===== src/rtl/ctrl_seq_pkg.sv =====
// rtl/ctrl_seq_pkg.sv - state, opcode and ALU encodings shared by the control sequencer
package ctrl_seq_pkg;

  // Step encodings; IDLE reads as 0 so a reset sequencer shows step=0
  typedef enum logic [3:0] {
    S_IDLE = 4'h0,
    S_T0   = 4'h1,
    S_T1   = 4'h2,
    S_T2   = 4'h3,
    S_T3   = 4'h4,
    S_T4   = 4'h5,
    S_T5   = 4'h6,
    S_T6   = 4'h7,
    S_HALT = 4'hF
  } state_e;

  typedef enum logic [1:0] {
    CLS_ALU3    = 2'd0,
    CLS_MULDIV  = 2'd1,
    CLS_ILLEGAL = 2'd2
  } op_class_e;

  localparam int OPCODE_W   = 5;
  localparam int ALU_CODE_W = 4;

  localparam logic [OPCODE_W-1:0] OP_ADD = 5'b00011;
  localparam logic [OPCODE_W-1:0] OP_SUB = 5'b00100;
  localparam logic [OPCODE_W-1:0] OP_AND = 5'b00101;
  localparam logic [OPCODE_W-1:0] OP_OR  = 5'b00110;
  localparam logic [OPCODE_W-1:0] OP_SHR = 5'b00111;
  localparam logic [OPCODE_W-1:0] OP_SHL = 5'b01000;
  localparam logic [OPCODE_W-1:0] OP_MUL = 5'b01111;
  localparam logic [OPCODE_W-1:0] OP_DIV = 5'b10000;

  // ALU_NOP is what alu_op shows outside T4
  localparam logic [ALU_CODE_W-1:0] ALU_NOP = 4'd0;
  localparam logic [ALU_CODE_W-1:0] ALU_ADD = 4'd1;
  localparam logic [ALU_CODE_W-1:0] ALU_SUB = 4'd2;
  localparam logic [ALU_CODE_W-1:0] ALU_AND = 4'd3;
  localparam logic [ALU_CODE_W-1:0] ALU_OR  = 4'd4;
  localparam logic [ALU_CODE_W-1:0] ALU_SHR = 4'd5;
  localparam logic [ALU_CODE_W-1:0] ALU_SHL = 4'd6;
  localparam logic [ALU_CODE_W-1:0] ALU_MUL = 4'd7;
  localparam logic [ALU_CODE_W-1:0] ALU_DIV = 4'd8;

  function automatic logic [ALU_CODE_W-1:0] opcode_to_alu(input logic [OPCODE_W-1:0] op);
    case (op)
      OP_ADD:  return ALU_ADD;
      OP_SUB:  return ALU_SUB;
      OP_AND:  return ALU_AND;
      OP_OR:   return ALU_OR;
      OP_SHR:  return ALU_SHR;
      OP_SHL:  return ALU_SHL;
      OP_MUL:  return ALU_MUL;
      OP_DIV:  return ALU_DIV;
      default: return ALU_NOP;
    endcase
  endfunction

endpackage


===== src/rtl/control_sequencer_ir_decode.sv =====
// rtl/control_sequencer_ir_decode.sv - combinational IR field split and opcode classification
module ir_decode
  import ctrl_seq_pkg::*;
#(
  parameter int NUM_REGS  = 16,
  parameter int REG_IDX_W = 4,
  parameter int INSTR_W   = 32,
  parameter int ALU_OP_W  = 4
) (
  input  logic [INSTR_W-1:0]   ir,
  output op_class_e            op_class,
  output logic [REG_IDX_W-1:0] ra,
  output logic [REG_IDX_W-1:0] rb,
  output logic [REG_IDX_W-1:0] rc,
  output logic [ALU_OP_W-1:0]  alu_op,
  output logic                 illegal
);

  logic [OPCODE_W-1:0] opcode;
  logic                idx_bad;
  logic                unused_ir_bits;

  assign opcode = ir[INSTR_W-1 -: OPCODE_W];
  assign ra     = ir[INSTR_W-OPCODE_W-1 -: REG_IDX_W];
  assign rb     = ir[INSTR_W-OPCODE_W-REG_IDX_W-1 -: REG_IDX_W];
  assign rc     = ir[INSTR_W-OPCODE_W-2*REG_IDX_W-1 -: REG_IDX_W];
  assign alu_op = ALU_OP_W'(opcode_to_alu(opcode));

  // Immediate/offset bits are not used by any sequenced instruction
  assign unused_ir_bits = ^ir[INSTR_W-OPCODE_W-3*REG_IDX_W-1:0];

  // Classify opcode; only register fields the class actually uses are range-checked
  always_comb begin
    op_class = CLS_ILLEGAL;
    idx_bad  = 1'b0;
    case (opcode)
      OP_ADD, OP_SUB, OP_AND, OP_OR, OP_SHR, OP_SHL: begin
        op_class = CLS_ALU3;
        idx_bad  = (int'(ra) >= NUM_REGS) || (int'(rb) >= NUM_REGS) || (int'(rc) >= NUM_REGS);
      end
      OP_MUL, OP_DIV: begin
        op_class = CLS_MULDIV;
        idx_bad  = (int'(ra) >= NUM_REGS) || (int'(rb) >= NUM_REGS);
      end
      default: op_class = CLS_ILLEGAL;
    endcase
  end

  assign illegal = (op_class == CLS_ILLEGAL) || idx_bad;

endmodule


===== src/rtl/control_sequencer.sv =====
// rtl/control_sequencer.sv - T-step fetch/decode/execute control FSM; CTRL_SINGLE_STEP_EN adds step_req gating
module control_sequencer
  import ctrl_seq_pkg::*;
#(
  parameter int NUM_REGS = 16,
  parameter int INSTR_W  = 32,
  parameter int ALU_OP_W = 4,
  parameter int WAIT_MAX = 15
) (
  input  logic                clk,
  input  logic                reset,
  input  logic                run,
`ifdef CTRL_SINGLE_STEP_EN
  input  logic                step_req,
`endif
  input  logic [INSTR_W-1:0]  ir,
  input  logic                mem_rdy,
  output logic [NUM_REGS-1:0] reg_in,
  output logic [NUM_REGS-1:0] reg_out,
  output logic                pc_out,
  output logic                pc_in,
  output logic                inc_pc,
  output logic                mar_in,
  output logic                md_read,
  output logic                mdr_in,
  output logic                mdr_out,
  output logic                ir_in,
  output logic                y_in,
  output logic                zlo_in,
  output logic                zhi_in,
  output logic                zlo_out,
  output logic                zhi_out,
  output logic                lo_in,
  output logic                hi_in,
  output logic [ALU_OP_W-1:0] alu_op,
  output logic [3:0]          step,
  output logic                busy,
  output logic                illegal,
  output logic                bus_err
);

  localparam int REG_IDX_W = (NUM_REGS > 1) ? $clog2(NUM_REGS) : 1;
  localparam int WAIT_W    = $clog2(WAIT_MAX + 1);

  state_e              state_q, state_d;
  logic [WAIT_W-1:0]   wait_q, wait_d;
  logic                illegal_q, illegal_d;
  logic                bus_err_q, bus_err_d;
  logic                adv;

  op_class_e           dec_class;
  logic [REG_IDX_W-1:0] dec_ra, dec_rb, dec_rc;
  logic [ALU_OP_W-1:0] dec_alu;
  logic                dec_illegal;

`ifdef CTRL_SINGLE_STEP_EN
  assign adv = step_req;
`else
  assign adv = 1'b1;
`endif

  ir_decode #(
    .NUM_REGS  (NUM_REGS),
    .REG_IDX_W (REG_IDX_W),
    .INSTR_W   (INSTR_W),
    .ALU_OP_W  (ALU_OP_W)
  ) u_ir_decode (
    .ir       (ir),
    .op_class (dec_class),
    .ra       (dec_ra),
    .rb       (dec_rb),
    .rc       (dec_rc),
    .alu_op   (dec_alu),
    .illegal  (dec_illegal)
  );

  // State, T1 wait counter and sticky error flags
  always_ff @(posedge clk or negedge reset) begin
    if (!reset) begin
      state_q   <= S_IDLE;
      wait_q    <= '0;
      illegal_q <= 1'b0;
      bus_err_q <= 1'b0;
    end else begin
      state_q   <= state_d;
      wait_q    <= wait_d;
      illegal_q <= illegal_d;
      bus_err_q <= bus_err_d;
    end
  end

  // Next-state: everything holds on a cycle where the sequencer may not advance
  always_comb begin
    state_d   = state_q;
    wait_d    = wait_q;
    illegal_d = illegal_q;
    bus_err_d = bus_err_q;
    if (adv) begin
      case (state_q)
        S_IDLE: if (run) state_d = S_T0;
        S_T0: begin
          state_d = S_T1;
          wait_d  = '0;
        end
        S_T1: begin
          if (mem_rdy) begin
            state_d = S_T2;
            wait_d  = '0;
          end else if (wait_q == WAIT_W'(WAIT_MAX - 1)) begin
            state_d   = S_HALT;
            bus_err_d = 1'b1;
            wait_d    = '0;
          end else begin
            wait_d = wait_q + 1'b1;
          end
        end
        S_T2: state_d = S_T3;
        S_T3: begin
          if (dec_illegal) begin
            state_d   = S_HALT;
            illegal_d = 1'b1;
          end else begin
            state_d = S_T4;
          end
        end
        S_T4: state_d = S_T5;
        S_T5: begin
          if (dec_class == CLS_MULDIV) state_d = S_T6;
          else                         state_d = run ? S_T0 : S_IDLE;
        end
        S_T6:   state_d = run ? S_T0 : S_IDLE;
        S_HALT: state_d = S_HALT;
        default: state_d = S_IDLE;
      endcase
    end
  end

  // Moore control decode; T3..T6 select registers from the IR latched during T2
  always_comb begin
    reg_in  = '0;
    reg_out = '0;
    pc_out  = 1'b0;
    pc_in   = 1'b0;
    inc_pc  = 1'b0;
    mar_in  = 1'b0;
    md_read = 1'b0;
    mdr_in  = 1'b0;
    mdr_out = 1'b0;
    ir_in   = 1'b0;
    y_in    = 1'b0;
    zlo_in  = 1'b0;
    zhi_in  = 1'b0;
    zlo_out = 1'b0;
    zhi_out = 1'b0;
    lo_in   = 1'b0;
    hi_in   = 1'b0;
    alu_op  = '0;
    case (state_q)
      S_T0: begin
        pc_out = 1'b1;
        mar_in = 1'b1;
        inc_pc = 1'b1;
        zlo_in = 1'b1;
      end
      S_T1: begin
        zlo_out = 1'b1;
        pc_in   = (wait_q == '0);
        md_read = 1'b1;
        mdr_in  = 1'b1;
      end
      S_T2: begin
        mdr_out = 1'b1;
        ir_in   = 1'b1;
      end
      S_T3: begin
        if (!dec_illegal) begin
          y_in    = 1'b1;
          reg_out = (dec_class == CLS_MULDIV) ? (NUM_REGS'(1) << dec_ra) : (NUM_REGS'(1) << dec_rb);
        end
      end
      S_T4: begin
        alu_op = dec_alu;
        zlo_in = 1'b1;
        if (dec_class == CLS_MULDIV) begin
          reg_out = NUM_REGS'(1) << dec_rb;
          zhi_in  = 1'b1;
        end else begin
          reg_out = NUM_REGS'(1) << dec_rc;
        end
      end
      S_T5: begin
        zlo_out = 1'b1;
        if (dec_class == CLS_MULDIV) lo_in = 1'b1;
        else                         reg_in = NUM_REGS'(1) << dec_ra;
      end
      S_T6: begin
        zhi_out = 1'b1;
        hi_in   = 1'b1;
      end
      default: ;
    endcase
  end

  assign step    = state_q;
  assign busy    = (state_q != S_IDLE) && (state_q != S_HALT);
  assign illegal = illegal_q;
  assign bus_err = bus_err_q;

endmodule

===== config.mk =====
export PLATFORM = ihp-sg13g2
export DESIGN_NAME = control_sequencer
export DESIGN_NICKNAME = d
export VERILOG_FILES = /design/src/rtl/ctrl_seq_pkg.sv /design/src/rtl/control_sequencer_ir_decode.sv /design/src/rtl/control_sequencer.sv
export SDC_FILE = /design/constraint.sdc
export NUM_CORES = 1
export LEC_CHECK = 0
export BUFFER_PORTS_ARGS = -buffer_cell sg13g2_buf_4
export CAP_MARGIN = 10
export CORE_AREA = 17 17 99 102
export CTS_CLUSTER_DIAMETER = 100
export DETAILED_ROUTE_END_ITERATION = 8
export DIE_AREA = 0 0 116 119
export GPL_ROUTABILITY_DRIVEN = 0
export GPL_TIMING_DRIVEN = 0
export HOLD_SLACK_MARGIN = 0.03
export MAX_ROUTING_LAYER = Metal4
export PLACE_DENSITY = 0.78
export REMOVE_ABC_BUFFERS = 1
export SLEW_MARGIN = 20
export SYNTH_ARGS = -nofsm -noshare
export SYNTH_HDL_FRONTEND = slang
export SYNTH_HIERARCHICAL = 1
export SYNTH_SLANG_ARGS = --single-unit

===== constraint.sdc =====
create_clock -name clk -period 1.49 [get_ports clk]
set_input_delay 0.298 -clock clk [delete_from_list [all_inputs] [get_ports clk]]
set_output_delay 0.298 -clock clk [all_outputs]
set_load 0.005 [all_outputs]

==> impl_results.rst, run 1 <==
.. list-table::
   :header-rows: 1

   * - Metric
     - Value
   * - Outcome
     - complete, but fails checks
   * - Violated checks
     - setup timing
   * - Count of distinct cell types in the synthesized netlist
     - 32
   * - Pins over their fanout limit
     - 0
   * - Maximum fanout along the worst path
     - 5
   * - Complex-gate fraction of the synthesized area
     - 0.220
   * - Insertion delay of the later-clocked pin in the worst-skew pair
     - 160 ps
   * - Start-to-end type of the worst setup path
     - input pin to primary output
   * - Data arrival time at the worst-slack endpoint
     - 1600 ps
   * - Die Width
     - 116 um
   * - Flops & latches, synth
     - 10
   * - CP max stage cell
     - sg13g2_a221oi_1
   * - Pin count of the biggest net entering global routing
     - 9
   * - PnR Total Power
     - 0.00162 W
   * - Maximum buffer depth of the clock tree
     - 2
   * - Tightest Hold Check Type
     - flop to flop
   * - Core area
     - 6480 um^2
   * - Share of the cycle needed by the critical path after routing
     - 1.27
   * - Global-route wire length before repair
     - 14,400 um
   * - Number of remaining DRC errors
     - 0
   * - Combinational family with the most area after synthesis
     - simple AND/OR/NAND/NOR gates
   * - Finished layout cell area
     - 4790 um^2
   * - Cell at the root of the clock tree
     - sg13g2_buf_4
   * - Pwr/cell area
     - 337 nW/um^2
   * - # nets final
     - 417
   * - Total count of hold-check failures in the final report
     - 0
   * - XOR/XNOR share of the synthesized area
     - 0.00492
   * - Global Route Usage Sum
     - 0.124
   * - Total negative setup slack
     - -11,740 ps
   * - Clock transition time at the flip-flop clock pins of the worst setup and hold paths
     - 40 ps
   * - Max-slew headroom
     - 0.855
   * - Delay contributed by the slowest stage of the critical path
     - 200 ps
   * - Port buffer count
     - 78
   * - Proportion of synthesized area in mux cells
     - 0
   * - Number of tap cells added at floorplan
     - 0
   * - Max-cap violation count
     - 0
   * - Kind of start point of the critical path
     - input pin
   * - Number of DRC markers in iteration 0
     - 203
   * - Post-route core utilization
     - 0.739
   * - Hold buffers post-CTS
     - 0
   * - Worst path required time
     - 1190 ps
   * - Sequential cell area fraction in the yosys report
     - 0.166
   * - Depth of the CTS H-tree
     - 1
   * - Total congestion overflow after global routing
     - 0
   * - Most frequently used flop master after synthesis
     - sg13g2_dfrbpq_1
   * - Inserted Clock Buffers
     - 3
   * - Number of vias per cell after detailed routing
     - 6.18
   * - Worst Setup End Kind
     - primary output
   * - Cell type with the highest occurrence count on the critical path
     - sg13g2_buf_8
   * - CP Cell Sequence
     - buf_16 > and3_1 > a21o_1 > a221oi_1 > buf_1 > nand2b_2 > nor2_2 > buf_2 > buf_8 > buf_8 > o21ai_1 > nand2_1 > buf_4
   * - Final Critical Period
     - 1900 ps
   * - Clock tree sinks
     - 10
   * - Total number of placement rows
     - 21
   * - Clock tree from TritonCTS
     - built
   * - Ant. Diodes
     - 0
   * - Actual slew at the worst max-slew pin
     - 365 ps
   * - Initial antenna violation count
     - 0
   * - Number of search-and-repair iterations in the first detailed-routing pass
     - 5
   * - Placed cell areas
     - 3940 um^2
   * - Most frequent cells in the layout
     - sg13g2_buf_4, sg13g2_buf_1, sg13g2_o21ai_1, sg13g2_nor2_1, sg13g2_a21oi_1
   * - Yosys warning count
     - 4
   * - Routed Wire Length
     - 9530 um
   * - Maximum vdd drop
     - 7.53 mV
   * - Leakage
     - 155 nW
   * - Most common library cell in the layout ignoring fill and taps
     - sg13g2_buf_4
   * - Fraction of final layout cells sized beyond drive strength 1
     - 0.406
   * - Setup repair after global routing missed its margin
     - true
   * - Die boundary height
     - 119 um
   * - Post-route clock skew
     - 0.328 ps
   * - Average wire length per cell after detail routing
     - 25.2 um
   * - Final-report max-slew violation count
     - 0
   * - Simple-gate share of the synthesized area
     - 0.494
   * - Top-level port count
     - 94
   * - Achievable Freq
     - 527 MHz
   * - Worst-case setup margin in the final layout
     - -407 ps
   * - Post-DP HPWL
     - 6730 um
   * - Die footprint
     - 13,800 um^2
   * - Number of global-route vias before repair
     - 2,267
   * - Synth Area per Inst
     - 11.1 um^2
   * - Synth-to-layout area growth
     - 62.4%
   * - Setup violation total in the final timing report
     - 36
   * - Overall via count from detail_route
     - 2,343
   * - Number of routed nets with antenna violations
     - 0
   * - Post-Synthesis Cells
     - 266
   * - Place WS
     - -863 ps
   * - Cell area after technology mapping
     - 2950 um^2
   * - Initial cell density of the core
     - 0.455
[critical path, delay by kind of cell]
kind | cells | cell delay, ps
AOI/OAI and AO/OA | 3 | 370
buffers and inverters | 6 | 540
and+or+nand+nor | 4 | 380
[kinds of logic after synthesis]
family	count (synthesis)
XOR/XNOR	1
flip-flops	10
AO/OA/AOI/OAI	65
buffers and inverters	40
AND/OR/NAND/NOR	150
[path summary, 6_finish.rpt]
check	startpoint	endpoint	slack [ps]	cells past startpoint
min in group asynchronous	reset	wait_q[2]$_DFFE_PN0P_	310	1
max in group asynchronous	reset	step[1]$_DFFE_PN0P_	880	2
hold / removal	bus_err$_DFFE_PN0P_	bus_err$_DFFE_PN0P_	290	1
setup reg to reg	step[3]$_DFFE_PN0P_	wait_q[2]$_DFFE_PN0P_	390	4
hold reg to reg	bus_err$_DFFE_PN0P_	bus_err$_DFFE_PN0P_	290	1
setup / recovery	ir[27]	reg_out[13]	-410	13
[what timing repair did]
action / CTS / global route
endpoints found under the hold margin: 0 / 0
pin swaps: 27 / 19
setup buffers: 28 / 18
endpoints found under the setup margin: 39 / 40
resized for setup: 50 / 24
[through the flow]
step	instances	hold slack (ps)
6_report	379	293
5_1_grt	379	305
4_1_cts	362	295
3_5_place_dp	333	282
3_3_place_gp	313	277
2_1_floorplan	235	267
[Yosys cell counts (2+ instances only)]
| cell | count | share of area |
|---|---|---|
| sg13g2_and2_1 | 13 | 0.040 |
| sg13g2_o21ai_1 | 24 | 0.074 |
| sg13g2_nand4_1 | 7 | 0.026 |
| sg13g2_buf_1 | 23 | 0.057 |
| sg13g2_or2_1 | 2 | 0.0062 |
| sg13g2_inv_1 | 9 | 0.017 |
| sg13g2_nor3_2 | 7 | 0.039 |
| sg13g2_nand3_1 | 9 | 0.028 |
| sg13g2_nor3_1 | 9 | 0.028 |
| sg13g2_nor4_1 | 6 | 0.022 |
| sg13g2_a21oi_1 | 21 | 0.065 |
| sg13g2_dfrbpq_1 | 10 | 0.17 |
| sg13g2_nand2_1 | 16 | 0.039 |
| sg13g2_a21o_1 | 2 | 0.0086 |
| sg13g2_nor4_2 | 5 | 0.037 |
| sg13g2_nand2b_1 | 14 | 0.043 |
| sg13g2_buf_4 | 4 | 0.020 |
| sg13g2_a221oi_1 | 4 | 0.020 |
| sg13g2_nand2b_2 | 5 | 0.025 |
| sg13g2_nor2_1 | 35 | 0.086 |
| sg13g2_nor2b_1 | 14 | 0.043 |
| sg13g2_buf_8 | 2 | 0.016 |
| sg13g2_nand2_2 | 3 | 0.011 |
| sg13g2_buf_2 | 2 | 0.0062 |
| sg13g2_a22oi_1 | 13 | 0.048 |
[state kept, by name (all words and copies together) (netlist names)]
name	count
wait_q	4
illegal	1
step	4
bus_err	1
[power by group]
| group | switching, W | total [W] | internal (W) |
|---|---|---|---|
| registers | 0.0000389 | 0.000494 | 0.000455 |
| clock network | 0.0000543 | 0.000128 | 0.0000737 |
| logic | 0.000519 | 0.000993 | 0.000474 |
| total | 0.000612 | 0.00162 | 0.00100 |
[area by class of cell]
cell class	instances	area [um^2]
multi-input cells	216	2230
repair buffers	141	1980
fillers	294	1690
flip-flops and latches	10	492
inverters	9	49.0
clock buffers	3	43.5
[routing by layer]
layer	GRT usage	routed length (um)	vias to the layer above
Metal2	0.236	5090	1081
Metal5	-	0	-
Metal4	0.00141	448	0
Metal1	-	-	1157
Metal3	0.131	3990	105
Power figures use the tool's default switching activity.
==> run 2, diff against run 1 <==
--- a/config.mk
+++ b/config.mk
@@ -22,3 +22,4 @@
 export SYNTH_HDL_FRONTEND = slang
 export SYNTH_HIERARCHICAL = 1
 export SYNTH_SLANG_ARGS = --single-unit
+export TNS_END_PERCENT = 20
==> impl_results.rst, run 2 (synthesis results as in run 1) <==
.. list-table::
   :header-rows: 1

   * - Metric
     - Value
   * - Number of remaining DRC errors
     - 0 (unchanged)
   * - Worst-case setup margin in the final layout
     - -363 ps (+44.0 ps)
   * - Critical R2R Launch
     - step[0]$_DFFE_PN0P_
   * - CP max stage cell
     - sg13g2_nand2b_2
   * - Routed length on Metal4
     - 246 um (-45%)
   * - Highest metal used
     - Metal4
   * - Routed Wire Length
     - 8550 um (-10%)
   * - Fraction of final layout cells sized beyond drive strength 1
     - 0.365 (-0.0412)
   * - Start-to-end type of the worst setup path
     - input pin to primary output
   * - Critical hold path startpoint
     - illegal$_DFFE_PN0P_
   * - Initial antenna violation count
     - 0 (unchanged)
   * - Most frequent cells in the layout
     - sg13g2_buf_4, sg13g2_nor2_1, sg13g2_o21ai_1, sg13g2_buf_1, sg13g2_a21oi_1
   * - Worst path required time
     - 1190 ps (about the same)
   * - Number of routed nets with antenna violations
     - 0 (unchanged)
   * - CP Cell Sequence
     - buf_16 > nor3_2 > a21o_1 > a221oi_1 > buf_1 > nand2b_2 > nor2_2 > a21oi_2 > buf_8 > o21ai_1 > buf_4
   * - Worst hold slack
     - 291 ps (-1.93 ps)
   * - Destination of the worst register-to-register timing path
     - wait_q[2]$_DFFE_PN0P_
   * - Max-slew headroom
     - 0.858 (+0.00298)
   * - Global Route Usage Sum
     - 0.116 (-0.00770)
   * - Clock transition time at the flip-flop clock pins of the worst setup and hold paths
     - 40 ps (about the same)
   * - Total count of hold-check failures in the final report
     - 0 (unchanged)
   * - Number of search-and-repair iterations in the first detailed-routing pass
     - 4 (-1)
   * - Number of vias per cell after detailed routing
     - 6.11 (-1.1%)
   * - Share of the cycle needed by the critical path after routing
     - 1.24 (-0.0295)
   * - Logic depth of the worst register-to-register path
     - 5 (+1)
   * - Hold worst-path end
     - illegal$_DFFE_PN0P_
   * - Max-cap violation count
     - 0 (unchanged)
   * - Insertion delay of the later-clocked pin in the worst-skew pair
     - 160 ps (about the same)
   * - Synth-to-layout area growth
     - 50.7%
   * - Placed cell areas
     - 3940 um^2 (unchanged)
   * - Register-to-register setup slack
     - 380 ps (about the same)
   * - Outcome
     - complete, but fails checks
   * - Post-DP HPWL
     - 6730 um (unchanged)
   * - Number of DRC markers in iteration 0
     - 176 (-13%)
   * - Kind of start point of the critical path
     - input pin
   * - Tightest Hold Check Type
     - flop to flop
   * - Post-route clock skew
     - 0.484 ps (+0.156 ps)
   * - Worst Setup End Kind
     - primary output
   * - Post-route core utilization
     - 0.686 (-0.0532)
   * - Actual slew at the worst max-slew pin
     - 357 ps (-7.47 ps)
   * - Hold Crit Depth
     - 2 (+1)
   * - Port buffer count
     - 78 (unchanged)
   * - Core area
     - 6480 um^2 (unchanged)
   * - Total congestion overflow after global routing
     - 0 (unchanged)
   * - Ant. Diodes
     - 0 (unchanged)
   * - Maximum vdd drop
     - 4.97 mV (-34%)
   * - Pwr/cell area
     - 352 nW/um^2 (+4.4%)
   * - Achievable Freq
     - 540 MHz (+2.4%)
   * - Top-level port count
     - 94 (unchanged)
   * - Die footprint
     - 13,800 um^2 (unchanged)
   * - Cell at the root of the clock tree
     - sg13g2_buf_4
   * - Final Critical Period
     - 1850 ps (-44.0 ps)
   * - Number of tap cells added at floorplan
     - 0 (unchanged)
   * - Maximum fanout along the worst path
     - 8 (+3)
   * - Total number of placement rows
     - 21 (unchanged)
   * - Final-report max-slew violation count
     - 0 (unchanged)
   * - Die Width
     - 116 um (unchanged)
   * - Clock tree from TritonCTS
     - built
   * - Die boundary height
     - 119 um (unchanged)
   * - Pin count of the biggest net entering global routing
     - 9 (unchanged)
   * - Inserted Clock Buffers
     - 3 (unchanged)
   * - Most common library cell in the layout ignoring fill and taps
     - sg13g2_buf_4
   * - Pins over their fanout limit
     - 0 (unchanged)
   * - # nets final
     - 394 (-5.5%)
   * - Wire length the detailed router placed on Metal2
     - 4470 um (-12%)
   * - Clock tree sinks
     - 10 (unchanged)
   * - Global-route wire length before repair
     - 13,600 um (-5.6%)
   * - Initial cell density of the core
     - 0.455 (unchanged)
   * - PnR Total Power
     - 0.00157 W (-3.1%)
   * - Number of global-route vias before repair
     - 2,189 (-3.4%)
   * - Setup repair after global routing missed its margin
     - true
   * - Average wire length per cell after detail routing
     - 24.0 um (-4.5%)
   * - Delay contributed by the slowest stage of the critical path
     - 150 ps (-50 ps)
   * - Metal3 WL post-DR
     - 3840 um (-3.9%)
   * - Data arrival time at the worst-slack endpoint
     - 1560 ps (-40 ps)
   * - Finished layout cell area
     - 4440 um^2 (-7.2%)
   * - Hold buffers post-CTS
     - 0 (unchanged)
   * - Violated checks
     - setup timing
   * - Setup violation total in the final timing report
     - 34 (-5.6%)
   * - Overall via count from detail_route
     - 2,176 (-7.1%)
   * - Maximum buffer depth of the clock tree
     - 2 (unchanged)
   * - Depth of the CTS H-tree
     - 1 (unchanged)
   * - Leakage
     - 168 nW (+8.2%)
run 2: layout make-up:
cell class	instances	area, um^2
inverters	9	49.0
clock buffers	3	43.5
multi-input cells	216	2190
flip-flops and latches	10	490
repair buffers	118	1670
fillers	322	2030
run 2: how the worst max path moves through the flow:
stage / from / endpoint / slack, ps / depth (start not counted)
3_5_place_dp: ir[29] / reg_out[6] / -860 / 12
5_1_grt: ir[27] / reg_out[14] / -470 / 11
6_report: ir[27] / reg_out[7] / -360 / 11
3_3_place_gp: ir[29] / reg_out[10] / -560 / 9
2_1_floorplan: ir[29] / reg_out[10] / -150 / 7
4_1_cts: ir[27] / reg_out[15] / -330 / 11
run 2: critical path: cells and delay by family:
family	cells	cell delay, ps
AO/OA/AOI/OAI	4	460
AND/OR/NAND/NOR	3	400
buffers and inverters	4	400
run 2: report_power, final:
group	switching [W]	internal [W]
Combinational	0.000508	0.000450
Clock	0.0000543	0.0000737
Sequential	0.0000261	0.000453
Total	0.000589	0.000977
run 2: timing repair:
item | 4_1_cts | 5_1_grt
endpoints found under the setup margin | 39 | 39
setup buffers | 12 | 9
pin swaps | 26 | 11
hold endpoints to repair | 0 | 0
resized for setup | 30 | 14
run 2: layer usage:
metal / GRT usage / vias to the layer above
Metal5: - / -
Metal4: 0.00141 / 0
Metal3: 0.130 / 67
Metal2: 0.212 / 1002
Metal1: - / 1107
run 2: stage by stage:
step	setup WS, ps	TNS (ps)	std cells
2_1_floorplan	-147	-3100	235
3_3_place_gp	-563	-16090	313
3_5_place_dp	-863	-18550	333
4_1_cts	-335	-9690	347
5_1_grt	-474	-14320	356
6_report	-363	-10850	356
==> run 3, diff against run 2 <==
--- a/config.mk
+++ b/config.mk
@@ -7,10 +7,11 @@
 export LEC_CHECK = 0
 export BUFFER_PORTS_ARGS = -buffer_cell sg13g2_buf_4
 export CAP_MARGIN = 10
-export CORE_AREA = 17 17 99 102
+export CORE_AREA = 17 17 115 89
+export CTS_BUF_LIST = sg13g2_buf_2
 export CTS_CLUSTER_DIAMETER = 100
 export DETAILED_ROUTE_END_ITERATION = 8
-export DIE_AREA = 0 0 116 119
+export DIE_AREA = 0 0 132 106
 export GPL_ROUTABILITY_DRIVEN = 0
 export GPL_TIMING_DRIVEN = 0
 export HOLD_SLACK_MARGIN = 0.03
==> impl_results.rst, run 3 (synthesis results as in run 1) <==
.. list-table::
   :header-rows: 1

   * - Metric
     - Value
   * - Number of search-and-repair iterations in the first detailed-routing pass
     - 4 (unchanged)
   * - Hold worst-path end
     - bus_err$_DFFE_PN0P_
   * - Die footprint
     - 14,000 um^2 (+1.4%)
   * - Maximum vdd drop
     - 4.20 mV (-16%)
   * - Wire length the detailed router placed on Metal2
     - 4550 um (+1.9%)
   * - Post-route clock skew
     - 0.805 ps (+0.322 ps)
   * - Number of remaining DRC errors
     - 0 (unchanged)
   * - Number of vias per cell after detailed routing
     - 6.21 (+1.6%)
   * - Kind of start point of the critical path
     - input pin
   * - Setup violation total in the final timing report
     - 39 (+15%)
   * - Pins over their fanout limit
     - 0 (unchanged)
   * - Ant. Diodes
     - 0 (unchanged)
   * - Fraction of final layout cells sized beyond drive strength 1
     - 0.331 (-0.0337)
   * - Worst hold slack
     - 295 ps (+3.78 ps)
   * - Average wire length per cell after detail routing
     - 24.9 um (+3.5%)
   * - Logic depth of the worst register-to-register path
     - 5 (unchanged)
   * - Number of global-route vias before repair
     - 2,217 (+1.3%)
   * - Most frequent cells in the layout
     - sg13g2_buf_4, sg13g2_nor2_1, sg13g2_buf_1, sg13g2_o21ai_1, sg13g2_a21oi_1
   * - # nets final
     - 400 (+1.5%)
   * - Pin count of the biggest net entering global routing
     - 9 (unchanged)
   * - Hold Crit Depth
     - 1 (-1)
   * - Cell at the root of the clock tree
     - sg13g2_buf_2
   * - Max-slew headroom
     - 0.858 (about the same)
   * - Initial antenna violation count
     - 0 (unchanged)
   * - Highest metal used
     - Metal4
   * - Fillers
     - 351 (+9.0%)
   * - Violated checks
     - setup timing
   * - Share of the cycle needed by the critical path after routing
     - 1.27 (+0.0263)
   * - Critical hold path startpoint
     - bus_err$_DFFE_PN0P_
   * - Start-to-end type of the worst setup path
     - input pin to primary output
   * - Metal3 WL post-DR
     - 4120 um (+7.3%)
   * - Number of DRC markers in iteration 0
     - 183 (+4.0%)
   * - Synth-to-layout area growth
     - 49.2%
   * - Final-report max-slew violation count
     - 0 (unchanged)
   * - Routed length on Metal4
     - 329 um (+34%)
   * - Total number of placement rows
     - 18 (-14%)
   * - Die Width
     - 132 um (+14%)
   * - Overall via count from detail_route
     - 2,248 (+3.3%)
   * - Clock tree from TritonCTS
     - built
   * - Destination of the worst register-to-register timing path
     - wait_q[1]$_DFFE_PN0P_
   * - Post-DP HPWL
     - 7040 um (+4.6%)
   * - Port buffer count
     - 78 (unchanged)
   * - Worst-case setup margin in the final layout
     - -402 ps (-39.2 ps)
   * - Maximum buffer depth of the clock tree
     - 2 (unchanged)
   * - Number of tap cells added at floorplan
     - 0 (unchanged)
   * - Data arrival time at the worst-slack endpoint
     - 1590 ps (+30 ps)
   * - Inserted Clock Buffers
     - 3 (unchanged)
   * - Routed Wire Length
     - 9000 um (+5.2%)
   * - Total count of hold-check failures in the final report
     - 0 (unchanged)
   * - Die boundary height
     - 106 um (-11%)
   * - Pwr/cell area
     - 346 nW/um^2 (-1.7%)
   * - Initial cell density of the core
     - 0.445 (-0.0105)
   * - Outcome
     - complete, but fails checks
   * - Clock tree sinks
     - 10 (unchanged)
   * - Clock transition time at the flip-flop clock pins of the worst setup and hold paths
     - 60 ps (+20 ps)
   * - Leakage
     - 175 nW (+4.0%)
   * - Max-cap violation count
     - 0 (unchanged)
   * - Register-to-register setup slack
     - 340 ps (-40 ps)
   * - Depth of the CTS H-tree
     - 1 (unchanged)
   * - Finished Layout Cells
     - 362 (+1.7%)
   * - Global-route wire length before repair
     - 14,300 um (+5.8%)
   * - Maximum fanout along the worst path
     - 4 (-4)
   * - Worst Setup End Kind
     - primary output
   * - Setup repair after global routing missed its margin
     - true
   * - Most common library cell in the layout ignoring fill and taps
     - sg13g2_buf_4
   * - Insertion delay of the later-clocked pin in the worst-skew pair
     - 160 ps (about the same)
   * - Tightest Hold Check Type
     - flop to flop
   * - Top-level port count
     - 94 (unchanged)
   * - Dpl cells
     - 332 (-0.30%)
   * - Critical R2R Launch
     - step[0]$_DFFE_PN0P_
   * - Achievable Freq
     - 528 MHz (-2.1%)
   * - Worst path required time
     - 1190 ps (about the same)
   * - Actual slew at the worst max-slew pin
     - 356 ps (-1.06 ps)
   * - Total congestion overflow after global routing
     - 0 (unchanged)
   * - Post-route core utilization
     - 0.664 (-0.0223)
   * - Global Route Usage Sum
     - 0.123 (+0.00691)
   * - Core area
     - 6630 um^2 (+2.4%)
   * - Final Critical Period
     - 1890 ps (+39.2 ps)
   * - Number of routed nets with antenna violations
     - 0 (unchanged)
## run 3: how the worst max path moves through the flow
| stage | start | endpoint | slack [ps] | cells after the start |
|---|---|---|---|---|
| after floorplan | ir[29] | reg_out[10] | -150 | 7 |
| after global placement | ir[28] | reg_out[14] | -560 | 9 |
| after detailed placement | ir[29] | reg_out[10] | -740 | 11 |
| after CTS | ir[27] | reg_out[15] | -350 | 13 |
| after global routing | ir[27] | reg_out[6] | -520 | 12 |
| final | ir[27] | reg_out[15] | -400 | 13 |
## run 3: per-stage QoR
| stage | power, W | instance area, um^2 | setup WS (ps) | setup TNS (ps) |
|---|---|---|---|---|
| 2_1_floorplan | 0.000930 | 2660 | -147 | -3100 |
| 3_3_place_gp | 0.00130 | 3790 | -559 | -15520 |
| 3_5_place_dp | 0.00137 | 3930 | -740 | -17620 |
| 4_1_cts | 0.00151 | 4310 | -348 | -10490 |
| 5_1_grt | 0.00163 | 4400 | -524 | -17040 |
| 6_report | 0.00152 | 4400 | -402 | -12290 |
## run 3: cell type report
cell class | instances | area [um^2] | area share
Multi-Input combinational cell | 216 | 2160 | 0.492
Clock buffer | 3 | 27.2 | 0.00619
Sequential cell | 10 | 490 | 0.111
Inverter | 9 | 49.0 | 0.0111
Timing Repair Buffer | 124 | 1670 | 0.380
## run 3: what timing repair did
action | CTS | global route
hold buffers | 0 | 0
endpoints found under the setup margin | 39 | 41
pin swaps | 23 | 3
gates resized for setup | 25 | 4
setup buffers | 22 | 6
## run 3: report_power, final
part | total, W | switching (W) | internal, W
combinational | 0.000951 | 0.000523 | 0.000427
sequential | 0.000477 | 0.0000270 | 0.000450
clock | 0.0000959 | 0.0000557 | 0.0000401
total | 0.00152 | 0.000606 | 0.000918
## run 3: routing by layer
| layer | vias to the layer above | track usage |
|---|---|---|
| Metal1 | 1123 | - |
| Metal3 | 79 | 0.142 |
| Metal2 | 1046 | 0.220 |
| Metal4 | 0 | 0 |
| Metal5 | - | - |
## run 3: worst max-delay path: stages
cell and delay, ps:
sg13g2_buf_16 60, sg13g2_nor3_2 110, sg13g2_a21o_1 130, sg13g2_a221oi_1 80, sg13g2_buf_2 110, sg13g2_buf_1 70
sg13g2_nand2b_2 120, sg13g2_buf_4 110, sg13g2_nor4_2 120, sg13g2_buf_2 130, sg13g2_a22oi_1 90, sg13g2_o21ai_1 60
sg13g2_buf_4 110
